The PDK used here is IHP SG13G2 with a modified .lib file: the timing, capacitance and power values were changed, while the .lef, .gds and wire RC files are unchanged. All results below are for the modified .lib, and differ from what the original PDK gives.

### src/rtl/gon_issue_ctrl.sv
// rtl/gon_issue_ctrl.sv - GON X-bus packet issue controller: tagged packet FIFO with enable/ready retire
// Optional stall timeout enabled by defining GON_ISSUE_TIMEOUT_EN.
module gon_issue_ctrl #(
  parameter int DATA_WIDTH     = 64,
  parameter int ROW_TAG_WIDTH  = 4,
  parameter int COL_TAG_WIDTH  = 4,
  parameter int FIFO_DEPTH     = 4,
  parameter int TIMEOUT_CYCLES = 255
) (
  input  logic                          clk,
  input  logic                          reset,
  input  logic                          flush,
  input  logic                          in_valid,
  input  logic [DATA_WIDTH-1:0]         in_data,
  input  logic [ROW_TAG_WIDTH-1:0]      in_row_tag,
  input  logic [COL_TAG_WIDTH-1:0]      in_col_tag,
  output logic                          in_ready,
  output logic                          bus_enable,
  output logic [DATA_WIDTH-1:0]         bus_data,
  output logic [ROW_TAG_WIDTH-1:0]      bus_row_tag,
  output logic [COL_TAG_WIDTH-1:0]      bus_col_tag,
  input  logic                          bus_ready,
  output logic                          busy,
  output logic [$clog2(FIFO_DEPTH):0]   pkt_count,
  output logic                          err_timeout
);

  localparam int AW = $clog2(FIFO_DEPTH);
  localparam int CW = AW + 1;
  localparam int PW = DATA_WIDTH + ROW_TAG_WIDTH + COL_TAG_WIDTH;
  localparam logic [CW-1:0] FULL_CNT = CW'(FIFO_DEPTH);

  if (FIFO_DEPTH < 2 || (FIFO_DEPTH & (FIFO_DEPTH - 1)) != 0 || TIMEOUT_CYCLES < 1) begin : g_cfg_check
    $error("gon_issue_ctrl: FIFO_DEPTH must be a power of two >= 2 and TIMEOUT_CYCLES >= 1");
  end

  typedef enum logic {IDLE, SEND} state_e;

  state_e          state_q, state_d;
  logic [PW-1:0]   mem_q [FIFO_DEPTH];
  logic [PW-1:0]   mem_d [FIFO_DEPTH];
  logic [AW-1:0]   wr_ptr_q, wr_ptr_d;
  logic [AW-1:0]   rd_ptr_q, rd_ptr_d;
  logic [CW-1:0]   count_q, count_d;
  logic            push, fire, pop, tmo;
  logic [PW-1:0]   head;

  assign in_ready   = (count_q != FULL_CNT);
  assign bus_enable = (state_q == SEND);
  assign head       = mem_q[rd_ptr_q];
  assign {bus_data, bus_row_tag, bus_col_tag} = bus_enable ? head : '0;
  assign pkt_count  = count_q;
  assign busy       = (count_q != '0) || bus_enable;

`ifdef GON_ISSUE_TIMEOUT_EN
  localparam int SW = $clog2(TIMEOUT_CYCLES + 1);
  localparam logic [SW-1:0] STALL_MAX = SW'(TIMEOUT_CYCLES - 1);

  logic [SW-1:0] stall_q, stall_d;
  logic          err_q, err_d;

  // The last stalled cycle retires the head as a drop; flush wins over a coincident timeout.
  assign tmo = bus_enable && !bus_ready && !flush && (stall_q == STALL_MAX);

  always_comb begin
    stall_d = '0;
    err_d   = err_q | tmo;
    if (bus_enable && !pop && !flush) begin
      stall_d = stall_q + SW'(1);
    end
  end

  always_ff @(posedge clk) begin
    if (!reset) begin
      stall_q <= '0;
      err_q   <= 1'b0;
    end else begin
      stall_q <= stall_d;
      err_q   <= err_d;
    end
  end

  assign err_timeout = err_q;
`else
  assign tmo         = 1'b0;
  assign err_timeout = 1'b0;
`endif

  always_comb begin
    push     = in_valid && in_ready;
    fire     = bus_enable && bus_ready;
    pop      = fire || tmo;
    mem_d    = mem_q;
    wr_ptr_d = wr_ptr_q;
    rd_ptr_d = rd_ptr_q;
    count_d  = count_q;
    state_d  = state_q;
    if (flush) begin
      wr_ptr_d = '0;
      rd_ptr_d = '0;
      count_d  = '0;
      state_d  = IDLE;
    end else begin
      if (push) begin
        mem_d[wr_ptr_q] = {in_data, in_row_tag, in_col_tag};
        wr_ptr_d        = wr_ptr_q + AW'(1);
      end
      if (pop) begin
        rd_ptr_d = rd_ptr_q + AW'(1);
      end
      count_d = count_q + CW'(push) - CW'(pop);
      case (state_q)
        IDLE:    if (count_d != '0) state_d = SEND;
        SEND:    if (count_d == '0) state_d = IDLE;
        default: state_d = IDLE;
      endcase
    end
  end

  always_ff @(posedge clk) begin
    if (!reset) begin
      state_q  <= IDLE;
      wr_ptr_q <= '0;
      rd_ptr_q <= '0;
      count_q  <= '0;
      for (int i = 0; i < FIFO_DEPTH; i++) mem_q[i] <= '0;
    end else begin
      state_q  <= state_d;
      wr_ptr_q <= wr_ptr_d;
      rd_ptr_q <= rd_ptr_d;
      count_q  <= count_d;
      mem_q    <= mem_d;
    end
  end

endmodule

### config.mk
export PLATFORM = ihp-sg13g2
export DESIGN_NAME = gon_issue_ctrl
export DESIGN_NICKNAME = d
export VERILOG_FILES = /design/src/rtl/gon_issue_ctrl.sv
export SDC_FILE = /design/constraint.sdc
export NUM_CORES = 1
export LEC_CHECK = 0
export BUFFER_PORTS_ARGS = -buffer_cell sg13g2_buf_2
export CAP_MARGIN = 20
export CORE_MARGIN = 22
export CORE_UTILIZATION = 40
export CTS_BUF_LIST = sg13g2_buf_16
export CTS_CLUSTER_DIAMETER = 30
export DETAILED_ROUTE_END_ITERATION = 8
export LIB_FILES = /design/modified/sg13g2_stdcell_typ_1p20V_25C.lib
export SYNTH_ARGS = -nofsm -noshare
export SYNTH_HDL_FRONTEND = slang
export SYNTH_SLANG_ARGS = --single-unit
export TNS_END_PERCENT = 50
### constraint.sdc
create_clock -name clk -period 2.2 [get_ports clk]
set_clock_uncertainty 0.15 [all_clocks]
set_input_delay 0.44 -clock clk [delete_from_list [all_inputs] [get_ports clk]]
set_output_delay 0.44 -clock clk [all_outputs]
set_load 0.05 [all_outputs]
### ihp-sg13g2_excerpts/config.mk
# Some lines of ihp-sg13g2/config.mk
# The design's config.mk overrides what is set with ?=.
export DONT_USE_CELLS += \
sg13g2_lgcp_1 \
sg13g2_sighold \
sg13g2_slgcp_1 \
sg13g2_dfrbp_2
export IO_PLACER_V ?= Metal2
export IO_PLACER_H ?= Metal3
export CORE_MARGIN ?= 17.5
export PLACE_DENSITY ?= 0.65
export MIN_ROUTING_LAYER    ?= Metal2
export MAX_ROUTING_LAYER    ?= Metal5
### ihp-sg13g2_excerpts/tech.lef
# Some lines of ihp-sg13g2/lef/sg13g2_tech.lef
LAYER Metal1
  TYPE ROUTING ;
  DIRECTION HORIZONTAL ;
  PITCH 0.42 ;
  WIDTH 0.16 ;
END Metal1
LAYER Metal2
  TYPE ROUTING ;
  DIRECTION VERTICAL ;
  PITCH 0.48 ;
  WIDTH 0.20 ;
END Metal2
LAYER Metal3
  TYPE ROUTING ;
  DIRECTION HORIZONTAL ;
  PITCH 0.42 ;
  WIDTH 0.20 ;
END Metal3
LAYER Metal4
  TYPE ROUTING ;
  DIRECTION VERTICAL ;
  PITCH 0.48 ;
  WIDTH 0.20 ;
END Metal4
LAYER Metal5
  TYPE ROUTING ;
  DIRECTION HORIZONTAL ;
  PITCH 0.42 ;
  WIDTH 0.20 ;
END Metal5
# Some lines of ihp-sg13g2/lef/sg13g2_stdcell.lef
SITE CoreSite
  CLASS CORE ;
  SIZE 0.48 BY 3.78 ;
END CoreSite
### ihp-sg13g2_excerpts/setRC.tcl
# Some lines of ihp-sg13g2/setRC.tcl
# Resistance in kohm and capacitance in pF, per um of wire. Final timing uses extracted values instead.
set_layer_rc -layer Metal2 -resistance 2.53519E-03 -capacitance 1.69121E-04
set_layer_rc -layer Metal3 -resistance 1.54329E-03 -capacitance 1.82832E-04
set_layer_rc -layer Metal4 -resistance 6.31424E-04 -capacitance 1.66454E-04
set_layer_rc -layer Metal5 -resistance 6.84051E-04 -capacitance 8.57431E-05
set_wire_rc -signal -resistance 2.07259E-03 -capacitance 1.73072E-04
set_wire_rc -clock -resistance 2.48603E-03 -capacitance 1.44812E-04
### ihp-sg13g2_excerpts/modified/cells.lib
/* Modified .lib (not the original IHP SG13G2 values) */
/* Excerpt of the modified library that the flow read. Cells: for some kinds of gate, the type with
   the most instances after synthesis of the first run. Some cells of the worst setup path after
   synthesis of the first run are included. Some of that path's arcs have their delay table, with
   only the index points near the path's slews and loads. The other tables are samples, cut to their
   first index points. Everything else is left out. */
/* /design/modified/sg13g2_stdcell_typ_1p20V_25C.lib (modified) */
library (sg13g2_stdcell_typ_1p20V_25C) {
  delay_model : table_lookup;
  capacitive_load_unit (1,pf);
  leakage_power_unit : "1pW";
  time_unit : "1ns";
  voltage_unit : "1V";
  nom_voltage : 1.2;
  power_lut_template (POWER_7x7ds1) {
    variable_1 : input_transition_time;
    variable_2 : total_output_net_capacitance;
  }
  lu_table_template (TIMING_DELAY_7x7ds1) {
    variable_1 : input_net_transition;
    variable_2 : total_output_net_capacitance;
  }
  power_lut_template (passive_POWER_7x1ds1) {
    variable_1 : input_transition_time;
  }
  cell (sg13g2_a21oi_1) {
    area : 9.072;
    cell_leakage_power : 202.624;
    pin (Y) {
      direction : "output";
      function : "!((A1*A2)+B1)";
      timing () {
        related_pin : "A1";
        timing_sense : negative_unate;
        timing_type : combinational;
        cell_rise (TIMING_DELAY_7x7ds1) {
          index_1 ("0.0186, 0.0966, 0.174");
          index_2 ("0.001, 0.0234");
          values ( \
            "0.0398737, 0.151898", \
            "0.0617506, 0.179488", \
            "0.0737261, 0.202684" \
          );
        }
      }
    }
    pin (A1) {
      direction : "input";
      capacitance : 0.00283308;
    }
    pin (A2) {
      direction : "input";
      capacitance : 0.00286652;
    }
    pin (B1) {
      direction : "input";
      capacitance : 0.00270559;
    }
  }
  cell (sg13g2_and2_1) {
    area : 9.072;
    cell_leakage_power : 232.561;
    pin (X) {
      direction : "output";
      function : "(A*B)";
      timing () {
        related_pin : "A";
        timing_sense : positive_unate;
        timing_type : combinational;
        cell_rise (TIMING_DELAY_7x7ds1) {
          index_1 ("0.0186, 0.0966, 0.174, 0.3294");
          index_2 ("0.039, 0.0648");
          values ( \
            "0.148392, 0.207844", \
            "0.175854, 0.235436", \
            "0.19426, 0.253849", \
            "0.221257, 0.280539" \
          );
        }
      }
    }
    pin (A) {
      direction : "input";
      capacitance : 0.00213575;
    }
    pin (B) {
      direction : "input";
      capacitance : 0.00213034;
    }
  }
  cell (sg13g2_buf_1) {
    area : 7.2576;
    pin (X) {
      direction : "output";
      function : "A";
      timing () {
        related_pin : "A";
        timing_sense : positive_unate;
        timing_type : combinational;
        cell_rise (TIMING_DELAY_7x7ds1) {
          index_1 ("0.0186, 0.0966, 0.174, 0.3294");
          index_2 ("0.001, 0.0234");
          values ( \
            "0.0611321, 0.141837", \
            "0.102058, 0.18355", \
            "0.127659, 0.210058", \
            "0.163477, 0.249326" \
          );
        }
      }
    }
    pin (A) {
      direction : "input";
      capacitance : 0.00224076;
    }
  }
  cell (sg13g2_buf_2) {
    area : 9.072;
    cell_leakage_power : 228.747;
    pin (X) {
      direction : "output";
      function : "A";
    }
    pin (A) {
      direction : "input";
      capacitance : 0.00259307;
    }
  }
  cell (sg13g2_dfrbpq_1) {
    area : 48.9888;
    cell_leakage_power : 842.351;
    pin (Q) {
      direction : "output";
      function : "IQ";
      timing () {
        related_pin : "CLK";
        timing_sense : non_unate;
        timing_type : rising_edge;
        cell_rise (TIMING_DELAY_7x7ds1) {
          index_1 ("0.0186, 0.0966, 0.174");
          index_2 ("0.039, 0.0648");
          values ( \
            "0.346982, 0.441132", \
            "0.397106, 0.490786", \
            "0.430559, 0.524225" \
          );
        }
      }
    }
    pin (CLK) {
      direction : "input";
      capacitance : 0.00199417;
      internal_power () {
        rise_power (passive_POWER_7x1ds1) {
          index_1 ("0.0186, 0.0966, 0.174");
          values ( \
            "0.00718042, 0.00692933, 0.00694648" \
          );
        }
      }
    }
    pin (D) {
      direction : "input";
      capacitance : 0.00102213;
    }
    pin (RESET_B) {
      direction : "input";
      capacitance : 0.0036624;
    }
    ff (IQ,IQN) {
      clear : "RESET_B'";
      clocked_on : "CLK";
      next_state : "D";
    }
  }
  cell (sg13g2_inv_1) {
    area : 5.4432;
    cell_leakage_power : 111.516;
    pin (Y) {
      direction : "output";
      function : "!(A)";
      timing () {
        related_pin : "A";
        timing_sense : negative_unate;
        timing_type : combinational;
        cell_rise (TIMING_DELAY_7x7ds1) {
          index_1 ("0.0186, 0.0966, 0.174");
          index_2 ("0.001, 0.0234, 0.039");
          values ( \
            "0.0238551, 0.0984804, 0.148639", \
            "0.0462067, 0.14776, 0.199917", \
            "0.0573728, 0.186795, 0.245035" \
          );
        }
      }
    }
    pin (A) {
      direction : "input";
      capacitance : 0.0025807;
    }
  }
  cell (sg13g2_mux4_1) {
    area : 38.1024;
    cell_leakage_power : 823.006;
    pin (X) {
      direction : "output";
      function : "(A0*(!S0*!S1))+(A1*(S0*!S1))+(A2*(!S0*S1))+(A3*(S0*S1))";
      timing () {
        related_pin : "A0";
        timing_sense : positive_unate;
        timing_type : combinational;
        cell_rise (TIMING_DELAY_7x7ds1) {
          index_1 ("0.0186, 0.0966");
          index_2 ("0.001, 0.0234, 0.039");
          values ( \
            "0.213114, 0.336621, 0.40632", \
            "0.264191, 0.387908, 0.457633" \
          );
        }
      }
      internal_power () {
        related_pin : "S1";
        rise_power (POWER_7x7ds1) {
          index_1 ("0.0186, 0.0966");
          index_2 ("0.001, 0.0234");
          values ( \
            "0.00818012, 0.00850924", \
            "0.00850286, 0.0089015" \
          );
        }
      }
    }
    pin (A0) {
      direction : "input";
      capacitance : 0.00247634;
    }
    pin (A1) {
      direction : "input";
      capacitance : 0.00245617;
    }
    pin (A2) {
      direction : "input";
      capacitance : 0.00247513;
    }
    pin (A3) {
      direction : "input";
      capacitance : 0.0025301;
    }
    pin (S0) {
      direction : "input";
      capacitance : 0.00734141;
    }
    pin (S1) {
      direction : "input";
      capacitance : 0.00446606;
    }
  }
  cell (sg13g2_nand3_1) {
    area : 9.072;
    cell_leakage_power : 88.9285;
    pin (Y) {
      direction : "output";
      function : "!(A*B*C)";
      timing () {
        related_pin : "A";
        timing_sense : negative_unate;
        timing_type : combinational;
        cell_rise (TIMING_DELAY_7x7ds1) {
          index_1 ("0.0186, 0.0966");
          index_2 ("0.001, 0.0234, 0.039");
          values ( \
            "0.0327918, 0.114416, 0.169761", \
            "0.0630966, 0.169431, 0.226556" \
          );
        }
      }
      internal_power () {
        related_pin : "C";
        rise_power (POWER_7x7ds1) {
          index_1 ("0.0186, 0.0966, 0.174");
          index_2 ("0.001, 0.0234, 0.039");
          values ( \
            "0.00244479, 0.00245718, 0.002416", \
            "0.00222409, 0.00234627, 0.00234024", \
            "0.00228634, 0.00228764, 0.00232068" \
          );
        }
      }
    }
    pin (A) {
      direction : "input";
      capacitance : 0.00227502;
    }
    pin (B) {
      direction : "input";
      capacitance : 0.0023775;
    }
    pin (C) {
      direction : "input";
      capacitance : 0.00235354;
    }
  }
  cell (sg13g2_nor2_1) {
    area : 7.2576;
    cell_leakage_power : 88.7281;
    pin (Y) {
      direction : "output";
      function : "!(A+B)";
      timing () {
        related_pin : "A";
        timing_sense : negative_unate;
        timing_type : combinational;
        cell_rise (TIMING_DELAY_7x7ds1) {
          index_1 ("0.0186, 0.0966, 0.174");
          index_2 ("0.001, 0.0234, 0.039");
          values ( \
            "0.049918, 0.205771, 0.312608", \
            "0.0780766, 0.242808, 0.350004", \
            "0.0933769, 0.275123, 0.383687" \
          );
        }
      }
    }
    pin (A) {
      direction : "input";
      capacitance : 0.0031319;
    }
    pin (B) {
      direction : "input";
      capacitance : 0.00300663;
    }
  }
  cell (sg13g2_o21ai_1) {
    area : 9.072;
    cell_leakage_power : 214.022;
    pin (Y) {
      direction : "output";
      function : "!((A1+A2)*B1)";
      timing () {
        related_pin : "A1";
        timing_sense : negative_unate;
        timing_type : combinational;
        cell_rise (TIMING_DELAY_7x7ds1) {
          index_1 ("0.0186, 0.0966, 0.174");
          index_2 ("0.001, 0.0234");
          values ( \
            "0.0888992, 0.297424", \
            "0.126813, 0.340523", \
            "0.151466, 0.377407" \
          );
        }
      }
    }
    pin (A1) {
      direction : "input";
      capacitance : 0.00266352;
    }
    pin (A2) {
      direction : "input";
      capacitance : 0.00263907;
    }
    pin (B1) {
      direction : "input";
      capacitance : 0.00253561;
    }
  }
  cell (sg13g2_or2_1) {
    area : 9.072;
    cell_leakage_power : 152.81;
    pin (X) {
      direction : "output";
      function : "(A+B)";
      timing () {
        related_pin : "A";
        timing_sense : positive_unate;
        timing_type : combinational;
        cell_rise (TIMING_DELAY_7x7ds1) {
          index_1 ("0.0186, 0.0966, 0.174");
          index_2 ("0.001, 0.0234");
          values ( \
            "0.062567, 0.135799", \
            "0.103819, 0.177631", \
            "0.130422, 0.205199" \
          );
        }
      }
    }
    pin (A) {
      direction : "input";
      capacitance : 0.00249344;
    }
    pin (B) {
      direction : "input";
      capacitance : 0.00232009;
    }
  }
  cell (sg13g2_tiehi) {
    area : 7.2576;
    cell_leakage_power : 103.938;
    pin (L_HI) {
      direction : "output";
      function : "1";
    }
  }
  cell (sg13g2_xnor2_1) {
    area : 14.5152;
    cell_leakage_power : 223.982;
    pin (Y) {
      direction : "output";
      function : "!(A^B)";
      timing () {
        related_pin : "A";
        timing_sense : non_unate;
        timing_type : combinational;
        cell_rise (TIMING_DELAY_7x7ds1) {
          index_1 ("0.0186, 0.0966, 0.174");
          index_2 ("0.001, 0.0234");
          values ( \
            "0.084314, 0.288943", \
            "0.127004, 0.338804", \
            "0.153523, 0.381869" \
          );
        }
      }
    }
    pin (A) {
      direction : "input";
      capacitance : 0.00511583;
    }
    pin (B) {
      direction : "input";
      capacitance : 0.00463036;
    }
  }
}
The following results are with the modified .lib, not the original.
# Cells and area after synthesis of the first run, for the excerpt's cell types
# synth_cell_usage
cell_type	count	area_um2
dfrbpq_1	296	14500.7
nand3_1	291	2640.0
o21ai_1	291	2640.0
a21oi_1	290	2630.9
and2_1	74	671.3
mux4_1	72	2743.4
buf_2	70	635.0
buf_1	52	377.4
nor2_1	7	50.8
xnor2_1	3	43.5
or2_1	3	27.2
inv_1	3	16.3
tiehi	1	7.3
other types (19)	101	2003.1
all cells	1554	28986.9

# Slew, load and delay along the worst setup path after synthesis of the first run
# No wires, ideal clock.
# synth_launch
path_kind	register to output
launch_clock_arrival_ns	0.0000
# synth_path_arcs
cell_type	pins	edges	input_transition_ns	load_pF	cell_delay_ns
dfrbpq_1	CLK->Q	rise->rise	0.0000	0.0523	0.3835
buf_1	A->X	rise->rise	0.2866	0.0095	0.1858
buf_1	A->X	rise->rise	0.0694	0.0220	0.1638
buf_1	A->X	rise->rise	0.1209	0.0214	0.1845
and2_1	A->X	rise->rise	0.1188	0.0500	0.2065
# synth_capture
t_arrival_ns	1.1241
t_required_ns	1.6100
slack_ns	0.4859

The following results are with the modified .lib, not the original.
==> flow_results.xml, run 1 <==
<?xml version="1.0" encoding="UTF-8"?>
<metrics>
  <group name="floorplan">
    <metric name="die_w" unit="µm">313</metric>
    <metric name="die_height" unit="µm">313</metric>
    <metric name="fp.coreArea" unit="mm²">0.0721</metric>
    <metric name="start_util" unit="%">40.2</metric>
    <metric name="die-area" unit="mm²">0.0981</metric>
    <metric name="fp-row-count" unit="">71</metric>
    <metric name="num_tap_cells" unit="">0</metric>
    <metric name="ioPinCount" unit="">156</metric>
  </group>
  <group name="clock_network">
    <metric name="worst_setup_hold_path_clk_slew" unit="ns">0.02</metric>
    <metric name="cts-root-to-sink-buffers" unit="">3</metric>
    <metric name="tritoncts" unit="">built</metric>
    <metric name="clk_latency" unit="ns">0.40</metric>
    <metric name="cts-htree-levels" unit="">4</metric>
    <metric name="ctsHoldBuffers" unit="">0</metric>
    <metric name="clock_sinks" unit="">296</metric>
    <metric name="num_cts_buffers" unit="">108</metric>
    <metric name="cts-root-buf" unit="">sg13g2_buf_16</metric>
  </group>
  <group name="route">
    <metric name="routedWlPerCell" unit="µm">29.9</metric>
    <metric name="routed_wl" unit="mm">69.7</metric>
    <metric name="routed-via-count" unit="">14600</metric>
    <metric name="first_iter_violations" unit="">860</metric>
    <metric name="iteration_count_of_the_initial_detailed_routing_pass" unit="">5</metric>
    <metric name="drc" unit="">0</metric>
    <metric name="drtAntennaViolNets" unit="">0</metric>
    <metric name="via_per_inst" unit="">6.26</metric>
  </group>
  <group name="logic_synthesis">
    <metric name="synthFlopType" unit="">sg13g2_dfrbpq_1</metric>
    <metric name="library_cell_with_the_highest_instance_count_after_synthesis" unit="">sg13g2_dfrbpq_1</metric>
    <metric name="yosys_register_bits" unit="">296</metric>
    <metric name="yosysUniqueCellTypes" unit="">32</metric>
    <metric name="post_synth.cell_area_avg" unit="µm²">18.7</metric>
    <metric name="synth_area_leaders" unit="">sg13g2_dfrbpq_1, sg13g2_mux4_1, sg13g2_nand3_1, sg13g2_o21ai_1, sg13g2_a21oi_1</metric>
    <metric name="ys_warn_count" unit="">1</metric>
    <metric name="cell_area_after_synthesis" unit="mm²">0.0290</metric>
    <metric name="synth_largest_area_cell" unit="">sg13g2_dfrbpq_1</metric>
    <metric name="synth.cells.most_frequent" unit="">sg13g2_dfrbpq_1, sg13g2_nand3_1, sg13g2_o21ai_1, sg13g2_a21oi_1, sg13g2_and2_1</metric>
    <metric name="netlist_instances" unit="">1554</metric>
    <metric name="share_of_the_yosys_chip_area_belonging_to_registers" unit="%">50.0</metric>
    <metric name="yosysTopAreaCellShare" unit="%">50.0</metric>
  </group>
  <group name="global_route">
    <metric name="grt_max_degree" unit="">17</metric>
    <metric name="grt_pass1_wl" unit="mm">106</metric>
    <metric name="grt_usage" unit="%">9.11</metric>
    <metric name="antenna_violations_before_repair" unit="">0</metric>
    <metric name="gr-total-overflow" unit="">0</metric>
    <metric name="grt_pass1_vias" unit="">14600</metric>
  </group>
  <group name="sta">
    <metric name="max_slew_margin" unit="%">83.2</metric>
    <metric name="report.final.setup_viol" unit="">1</metric>
    <metric name="timing.hold.ws" unit="ns">0.111</metric>
    <metric name="fanout_violations" unit="">1</metric>
    <metric name="timing.final.hold_violations" unit="">0</metric>
    <metric name="report.final.slew_viol_count" unit="">0</metric>
    <metric name="max_slew.worst_pin.slew" unit="ns">0.421</metric>
    <metric name="final_min_period_over_clock_period" unit="%">100</metric>
    <metric name="fin_crit" unit="ns">2.21</metric>
    <metric name="setup_slack" unit="ns">-0.00960</metric>
    <metric name="timing.fmax" unit="MHz">453</metric>
    <metric name="rsz0062_at_grt" unit="">yes</metric>
  </group>
  <group name="placement">
    <metric name="port-buffer-count" unit="">154</metric>
    <metric name="gpl.final_weighted_congestion" unit="">0.504</metric>
    <metric name="dp.final_hpwl" unit="mm">51.0</metric>
  </group>
  <group name="outcome">
    <metric name="failing_checks" unit="">max-fanout violations, negative setup slack</metric>
    <metric name="status" unit="">finished with violations</metric>
  </group>
  <group name="layout">
    <metric name="drive_gt1_share" unit="%">17.0</metric>
    <metric name="number_of_inserted_filler_cells_in_the_final_layout" unit="">3821</metric>
    <metric name="area_delta_synth_final" unit="%">36.6</metric>
    <metric name="diodes" unit="">0</metric>
    <metric name="final_util" unit="%">54.9</metric>
    <metric name="nets" unit="">2343</metric>
  </group>
  <group name="worst_setup_path">
    <metric name="cp_data_required_time" unit="ns">1.61</metric>
    <metric name="timing.critical_path.fanout_max" unit="">8</metric>
    <metric name="critical_path.startpoint_type" unit="">flip-flop</metric>
    <metric name="critPathKind" unit="">reg2out</metric>
    <metric name="arrival" unit="ns">1.62</metric>
    <metric name="critPathCaptureType" unit="">output pin</metric>
  </group>
  <group name="power_and_ir_drop">
    <metric name="cellLeakagePower" unit="nW">4030</metric>
    <metric name="p_per_area" unit="mW/mm²">385</metric>
    <metric name="power.ir.vdd_worst" unit="mV">4.95</metric>
  </group>
  <group name="min_path">
    <metric name="holdCritPathClass" unit="">in2reg</metric>
  </group>
  <group name="job">
    <metric name="maxcap_violations" unit="">0</metric>
  </group>
</metrics>
cells by family after synthesis:
group / synth area share [%]
compound gates: 18.4
xor+xnor: 0.300
buf+inv: 9.36
flops: 50.0
mux: 9.46
other cells: 0.0501
simple gates: 12.4
sequential cells by signal, indices dropped and copies added, names as in the netlist:
signal and cells:
bus_enable 1, mem_q 288, pkt_count 3, rd_ptr_q 2, wr_ptr_q 2
stage by stage:
step	cells	setup slack, ns	area (µm²)	TNS [ns]	power, mW
after detailed placement	2140	-0.000552	32600	-0.000552	5.57
after global placement	2134	0.0864	32600	0	5.56
after floorplan	1849	0.486	31100	0	5.35
final	2332	-0.00960	39600	-0.00960	15.2
after global routing	2332	-0.126	39600	-3.65	15.6
after CTS	2320	-0.0708	39100	-1.00	15.2
metal layers:
| layer | up-vias | wire length (µm) | global-route usage [%] |
|---|---|---|---|
| Metal5 | - | 70 | 0 |
| Metal3 | 429 | 30300 | 14.3 |
| Metal2 | 6931 | 36800 | 23.1 |
| Metal1 | 7224 | - | - |
| Metal4 | 10 | 2480 | 0.0305 |
final timing paths:
check	endpoint	from	depth (start not counted)	slack [ns]
setup reg to reg	mem_q[181]	wr_ptr_q[0]	6	0.17
hold / removal	mem_q[29]	in_data[21]	3	0.11
setup / recovery	bus_row_tag[2]	rd_ptr_q[0]	5	-0.01
hold reg to reg	mem_q[83]	mem_q[83]	2	0.23
critical path: stages (launching register included):
cell,delay [ns]
sg13g2_dfrbpq_2,0.31
sg13g2_buf_16,0.15
sg13g2_buf_1,0.11
sg13g2_mux4_1,0.42
sg13g2_and2_1,0.09
sg13g2_buf_4,0.12
timing repair:
action	in CTS	in global routing
hold endpoints to repair	0	0
gates resized for setup	117	54
setup endpoints to repair	72	71
setup buffers	4	12
cloned	0	0
pin swaps	5	1
area by class of cell:
cell class | instances | area, µm² | area share (%)
sequential | 296 | 14500 | 36.6
inverter | 3 | 16.3 | 0.0413
timing repair buffer | 502 | 5600 | 14.1
multi-input combinational | 1058 | 11800 | 29.7
tie | 297 | 2160 | 5.45
clock inverter | 63 | 414 | 1.05
clock buffer | 113 | 5130 | 12.9
power by group:
| part | internal [mW] | switching, mW | total, mW |
|---|---|---|---|
| combinational | 0.266 | 0.466 | 0.732 |
| clock | 7.21 | 2.45 | 9.66 |
| sequential | 4.81 | 0.0323 | 4.84 |
| total | 12.3 | 2.95 | 15.2 |
cells in the final DEF, fill, tap and decap left out, types with 4 or more instances in the layout:
cell and count:
sg13g2_inv_1 33, sg13g2_and2_1 69, sg13g2_inv_2 30, sg13g2_tiehi 296, sg13g2_and2_2 5, sg13g2_buf_2 132, sg13g2_buf_1 266, sg13g2_buf_16 125
sg13g2_nor2_1 7, sg13g2_buf_4 27, sg13g2_buf_8 65, sg13g2_a21oi_1 290, sg13g2_nand3_1 291, sg13g2_mux4_1 72, sg13g2_o21ai_1 291, sg13g2_nand2_1 4
sg13g2_dfrbpq_1 293
Power figures use the tool's default switching activity.
==> run 2: changes to the inputs <==
ABC_AREA = 1   (was default)
REMOVE_ABC_BUFFERS = 1   (was default)
The following results are with the modified .lib, not the original.
==> run 2 against run 1 <==
Net effect:
- the flow finishes with violations (max-fanout violations)
- area after synthesis is 4.9% lower
- fmax is 3.5% higher
- power is 9.4% higher
- clock power up 13%
- critical endpoint is now bus_col_tag[2]
- first-iteration DRC count decreased by 21%
- highest routed layer unchanged
- sequential power grew 1%
==> flow_results.xml, run 2 <==
<?xml version="1.0" encoding="UTF-8"?>
<metrics>
  <group name="floorplan">
    <metric name="die-area" unit="mm²">0.0940</metric>
    <metric name="ioPinCount" unit="">156</metric>
    <metric name="die_w" unit="µm">307</metric>
    <metric name="die_height" unit="µm">307</metric>
    <metric name="start_util" unit="%">40.3</metric>
    <metric name="fp-row-count" unit="">69</metric>
    <metric name="num_tap_cells" unit="">0</metric>
    <metric name="fp.coreArea" unit="mm²">0.0684</metric>
  </group>
  <group name="logic_synthesis">
    <metric name="netlist_instances" unit="">1740</metric>
    <metric name="yosysTopAreaCellShare" unit="%">52.6</metric>
    <metric name="yosys_register_bits" unit="">296</metric>
    <metric name="post_synth.cell_area_avg" unit="µm²">15.8</metric>
    <metric name="yosysUniqueCellTypes" unit="">25</metric>
    <metric name="synth_area_leaders" unit="">sg13g2_dfrbpq_1, sg13g2_a21oi_1, sg13g2_o21ai_1, sg13g2_inv_1, sg13g2_buf_8</metric>
    <metric name="library_cell_with_the_highest_instance_count_after_synthesis" unit="">sg13g2_a21oi_1</metric>
    <metric name="share_of_the_yosys_chip_area_belonging_to_registers" unit="%">52.6</metric>
    <metric name="synth_xor_area_share" unit="%">0.105</metric>
    <metric name="synth-compound-area-share" unit="%">31.4</metric>
    <metric name="synth.cells.most_frequent" unit="">sg13g2_a21oi_1, sg13g2_o21ai_1, sg13g2_inv_1, sg13g2_dfrbpq_1, sg13g2_buf_1</metric>
    <metric name="largest_family_of_logic_cells_by_synthesized_area" unit="">compound AO/OA/AOI/OAI gates</metric>
    <metric name="synth.area.mux_share" unit="%">0</metric>
    <metric name="ys_warn_count" unit="">1</metric>
    <metric name="post_synth_and_or_nand_nor_area_fraction" unit="%">0.954</metric>
    <metric name="synthFlopType" unit="">sg13g2_dfrbpq_1</metric>
    <metric name="synth_largest_area_cell" unit="">sg13g2_dfrbpq_1</metric>
    <metric name="cell_area_after_synthesis" unit="mm²">0.0276</metric>
  </group>
  <group name="worst_setup_path">
    <metric name="worstPathBufferInverterCount" unit="">5</metric>
    <metric name="path_cells" unit="">buf_8 &gt; buf_4 &gt; buf_8 &gt; buf_8 &gt; a21oi_1 &gt; o21ai_1 &gt; a21oi_2 &gt; buf_8</metric>
    <metric name="critical-path-top-cell-by-count" unit="">sg13g2_buf_8</metric>
    <metric name="critPathKind" unit="">reg2out</metric>
    <metric name="arrival" unit="ns">1.54</metric>
    <metric name="critPathTopFamily" unit="">buffers and inverters</metric>
    <metric name="critical_path.max_stage_delay" unit="ns">0.27</metric>
    <metric name="critPathCaptureType" unit="">output pin</metric>
    <metric name="cp_slowest_cell" unit="">sg13g2_dfrbpq_2</metric>
    <metric name="cp_data_required_time" unit="ns">1.61</metric>
    <metric name="timing.critical_path.fanout_max" unit="">8</metric>
    <metric name="critical_path.startpoint_type" unit="">flip-flop</metric>
  </group>
  <group name="layout">
    <metric name="area_delta_synth_final" unit="%">41.3</metric>
    <metric name="final_util" unit="%">57.0</metric>
    <metric name="largest_register" unit="">mem_q</metric>
    <metric name="finish.cell_count_without_fillers" unit="">2518</metric>
    <metric name="layout.cells.most_common" unit="">sg13g2_a21oi_1</metric>
    <metric name="final-seq-area" unit="mm²">0.0145</metric>
    <metric name="combined_area_of_the_multi_input_logic_cells" unit="mm²">0.00903</metric>
    <metric name="largest_reg_flops" unit="">288</metric>
    <metric name="number_of_inserted_filler_cells_in_the_final_layout" unit="">3669</metric>
    <metric name="postLayoutCellArea" unit="mm²">0.0390</metric>
    <metric name="drive_gt1_share" unit="%">18.8</metric>
    <metric name="layout.cells.most_common_list" unit="">sg13g2_a21oi_1, sg13g2_o21ai_1, sg13g2_inv_1, sg13g2_tiehi, sg13g2_dfrbpq_1</metric>
    <metric name="nets" unit="">2509</metric>
    <metric name="diodes" unit="">0</metric>
  </group>
  <group name="clock_network">
    <metric name="clock_sinks" unit="">296</metric>
    <metric name="cts-htree-levels" unit="">4</metric>
    <metric name="num_cts_buffers" unit="">115</metric>
    <metric name="ctsHoldBuffers" unit="">0</metric>
    <metric name="tritoncts" unit="">built</metric>
    <metric name="cts-root-to-sink-buffers" unit="">3</metric>
    <metric name="clk_latency" unit="ns">0.42</metric>
    <metric name="cts-root-buf" unit="">sg13g2_buf_16</metric>
    <metric name="worst_setup_hold_path_clk_slew" unit="ns">0.02</metric>
  </group>
  <group name="sta">
    <metric name="max_slew.worst_pin.slew" unit="ns">0.338</metric>
    <metric name="fin_crit" unit="ns">2.13</metric>
    <metric name="report.final.setup_viol" unit="">0</metric>
    <metric name="timing.hold.ws" unit="ns">0.156</metric>
    <metric name="timing.fmax" unit="MHz">468</metric>
    <metric name="setup_slack" unit="ns">0.0652</metric>
    <metric name="finalSetupTns" unit="ns">0</metric>
    <metric name="report.final.slew_viol_count" unit="">0</metric>
    <metric name="max_slew_margin" unit="%">86.5</metric>
    <metric name="final_min_period_over_clock_period" unit="%">97.0</metric>
    <metric name="rsz0062_at_grt" unit="">yes</metric>
    <metric name="fanout_violations" unit="">1</metric>
    <metric name="timing.final.hold_violations" unit="">0</metric>
  </group>
  <group name="route">
    <metric name="iteration_count_of_the_initial_detailed_routing_pass" unit="">4</metric>
    <metric name="first_iter_violations" unit="">679</metric>
    <metric name="drtAntennaViolNets" unit="">0</metric>
    <metric name="routedWlPerCell" unit="µm">23.2</metric>
    <metric name="metal4_length" unit="mm">1.19</metric>
    <metric name="routed-wl-metal3" unit="mm">25.3</metric>
    <metric name="routed_wl" unit="mm">58.5</metric>
    <metric name="via_per_inst" unit="">5.42</metric>
    <metric name="routed-via-count" unit="">13600</metric>
    <metric name="drc" unit="">0</metric>
    <metric name="routedLengthmetal2" unit="mm">32.0</metric>
  </group>
  <group name="placement">
    <metric name="place.detailed.instances" unit="">2312</metric>
    <metric name="port-buffer-count" unit="">154</metric>
    <metric name="dp.final_hpwl" unit="mm">43.6</metric>
    <metric name="dpl_cell_area" unit="mm²">0.0311</metric>
    <metric name="dpl_worst_slack" unit="ns">0.0763</metric>
    <metric name="gpl.final_weighted_congestion" unit="">0.510</metric>
  </group>
  <group name="power_and_ir_drop">
    <metric name="power" unit="mW">16.7</metric>
    <metric name="cellLeakagePower" unit="nW">3680</metric>
    <metric name="p_per_area" unit="mW/mm²">428</metric>
    <metric name="power.ir.vdd_worst" unit="mV">9.21</metric>
  </group>
  <group name="global_route">
    <metric name="gr-total-overflow" unit="">0</metric>
    <metric name="grt_max_degree" unit="">17</metric>
    <metric name="grt_pass1_wl" unit="mm">91.1</metric>
    <metric name="grt_usage" unit="%">8.09</metric>
    <metric name="antenna_violations_before_repair" unit="">0</metric>
    <metric name="grt_pass1_vias" unit="">14000</metric>
  </group>
  <group name="min_path">
    <metric name="holdCritPathClass" unit="">in2reg</metric>
  </group>
  <group name="outcome">
    <metric name="status" unit="">finished with violations</metric>
    <metric name="failing_checks" unit="">max-fanout violations</metric>
  </group>
  <group name="job">
    <metric name="maxcap_violations" unit="">0</metric>
  </group>
</metrics>
-- run 2: layout make-up --
class	instances	share of cell area, %
flip-flops and latches	296	37.2
multi-input cells	979	23.2
clock buffers	129	15.0
repair buffers	434	13.4
tie cells	297	5.53
inverters	309	4.37
clock inverters	74	1.25
-- run 2: logic make-up (layout without fill, tap and decap cells) --
kind of cell,after synthesis,after routing
XOR/XNOR,2,2
other,2,297
AND/OR/NAND/NOR,31,31
AO/OA/AOI/OAI,946,946
buffers and inverters,463,946
flip-flops,296,296
-- run 2: worst reg2reg max path, delay by kind of cell, from the launching register on --
family                 cells  stage delay, ns
AND/OR/NAND/NOR            1            0.34
flip-flops                 1            0.32
buffers and inverters      4            0.61
AO/OA/AOI/OAI              3            0.36
-- run 2: where the power goes --
group / internal [mW] / total, mW / switching [mW]
Sequential: 4.86 / 4.90 / 0.0413
Clock: 8.22 / 10.9 / 2.67
Combinational: 0.303 / 0.868 / 0.565
-- run 2: timing repair --
item | in CTS | in global routing
gates resized for setup | 139 | 118
cloned | 0 | 0
setup endpoints to repair | 71 | 69
endpoints found under the hold margin | 0 | 0
setup buffers | 2 | 1
pin swaps | 9 | 27
-- run 2: final timing paths --
kind,endpoint,start,cells past startpoint,slack (ns)
worst max-delay path,bus_col_tag[2],rd_ptr_q[0],8,0.07
worst min-delay path,mem_q[249],in_data[25],3,0.16
worst max register to register,mem_q[237],pkt_count[1],8,0.28
worst min register to register,mem_q[58],mem_q[58],2,0.19
-- run 2: metal layers --
layer / up-vias / GRT usage, % / part of all wire, %
Metal2: 6107 / 20.3 / 55
Metal5: - / 0 / 0.0017
Metal3: 274 / 12.8 / 43
Metal4: 2 / 0 / 2.0
Metal1: 7254 / - / -
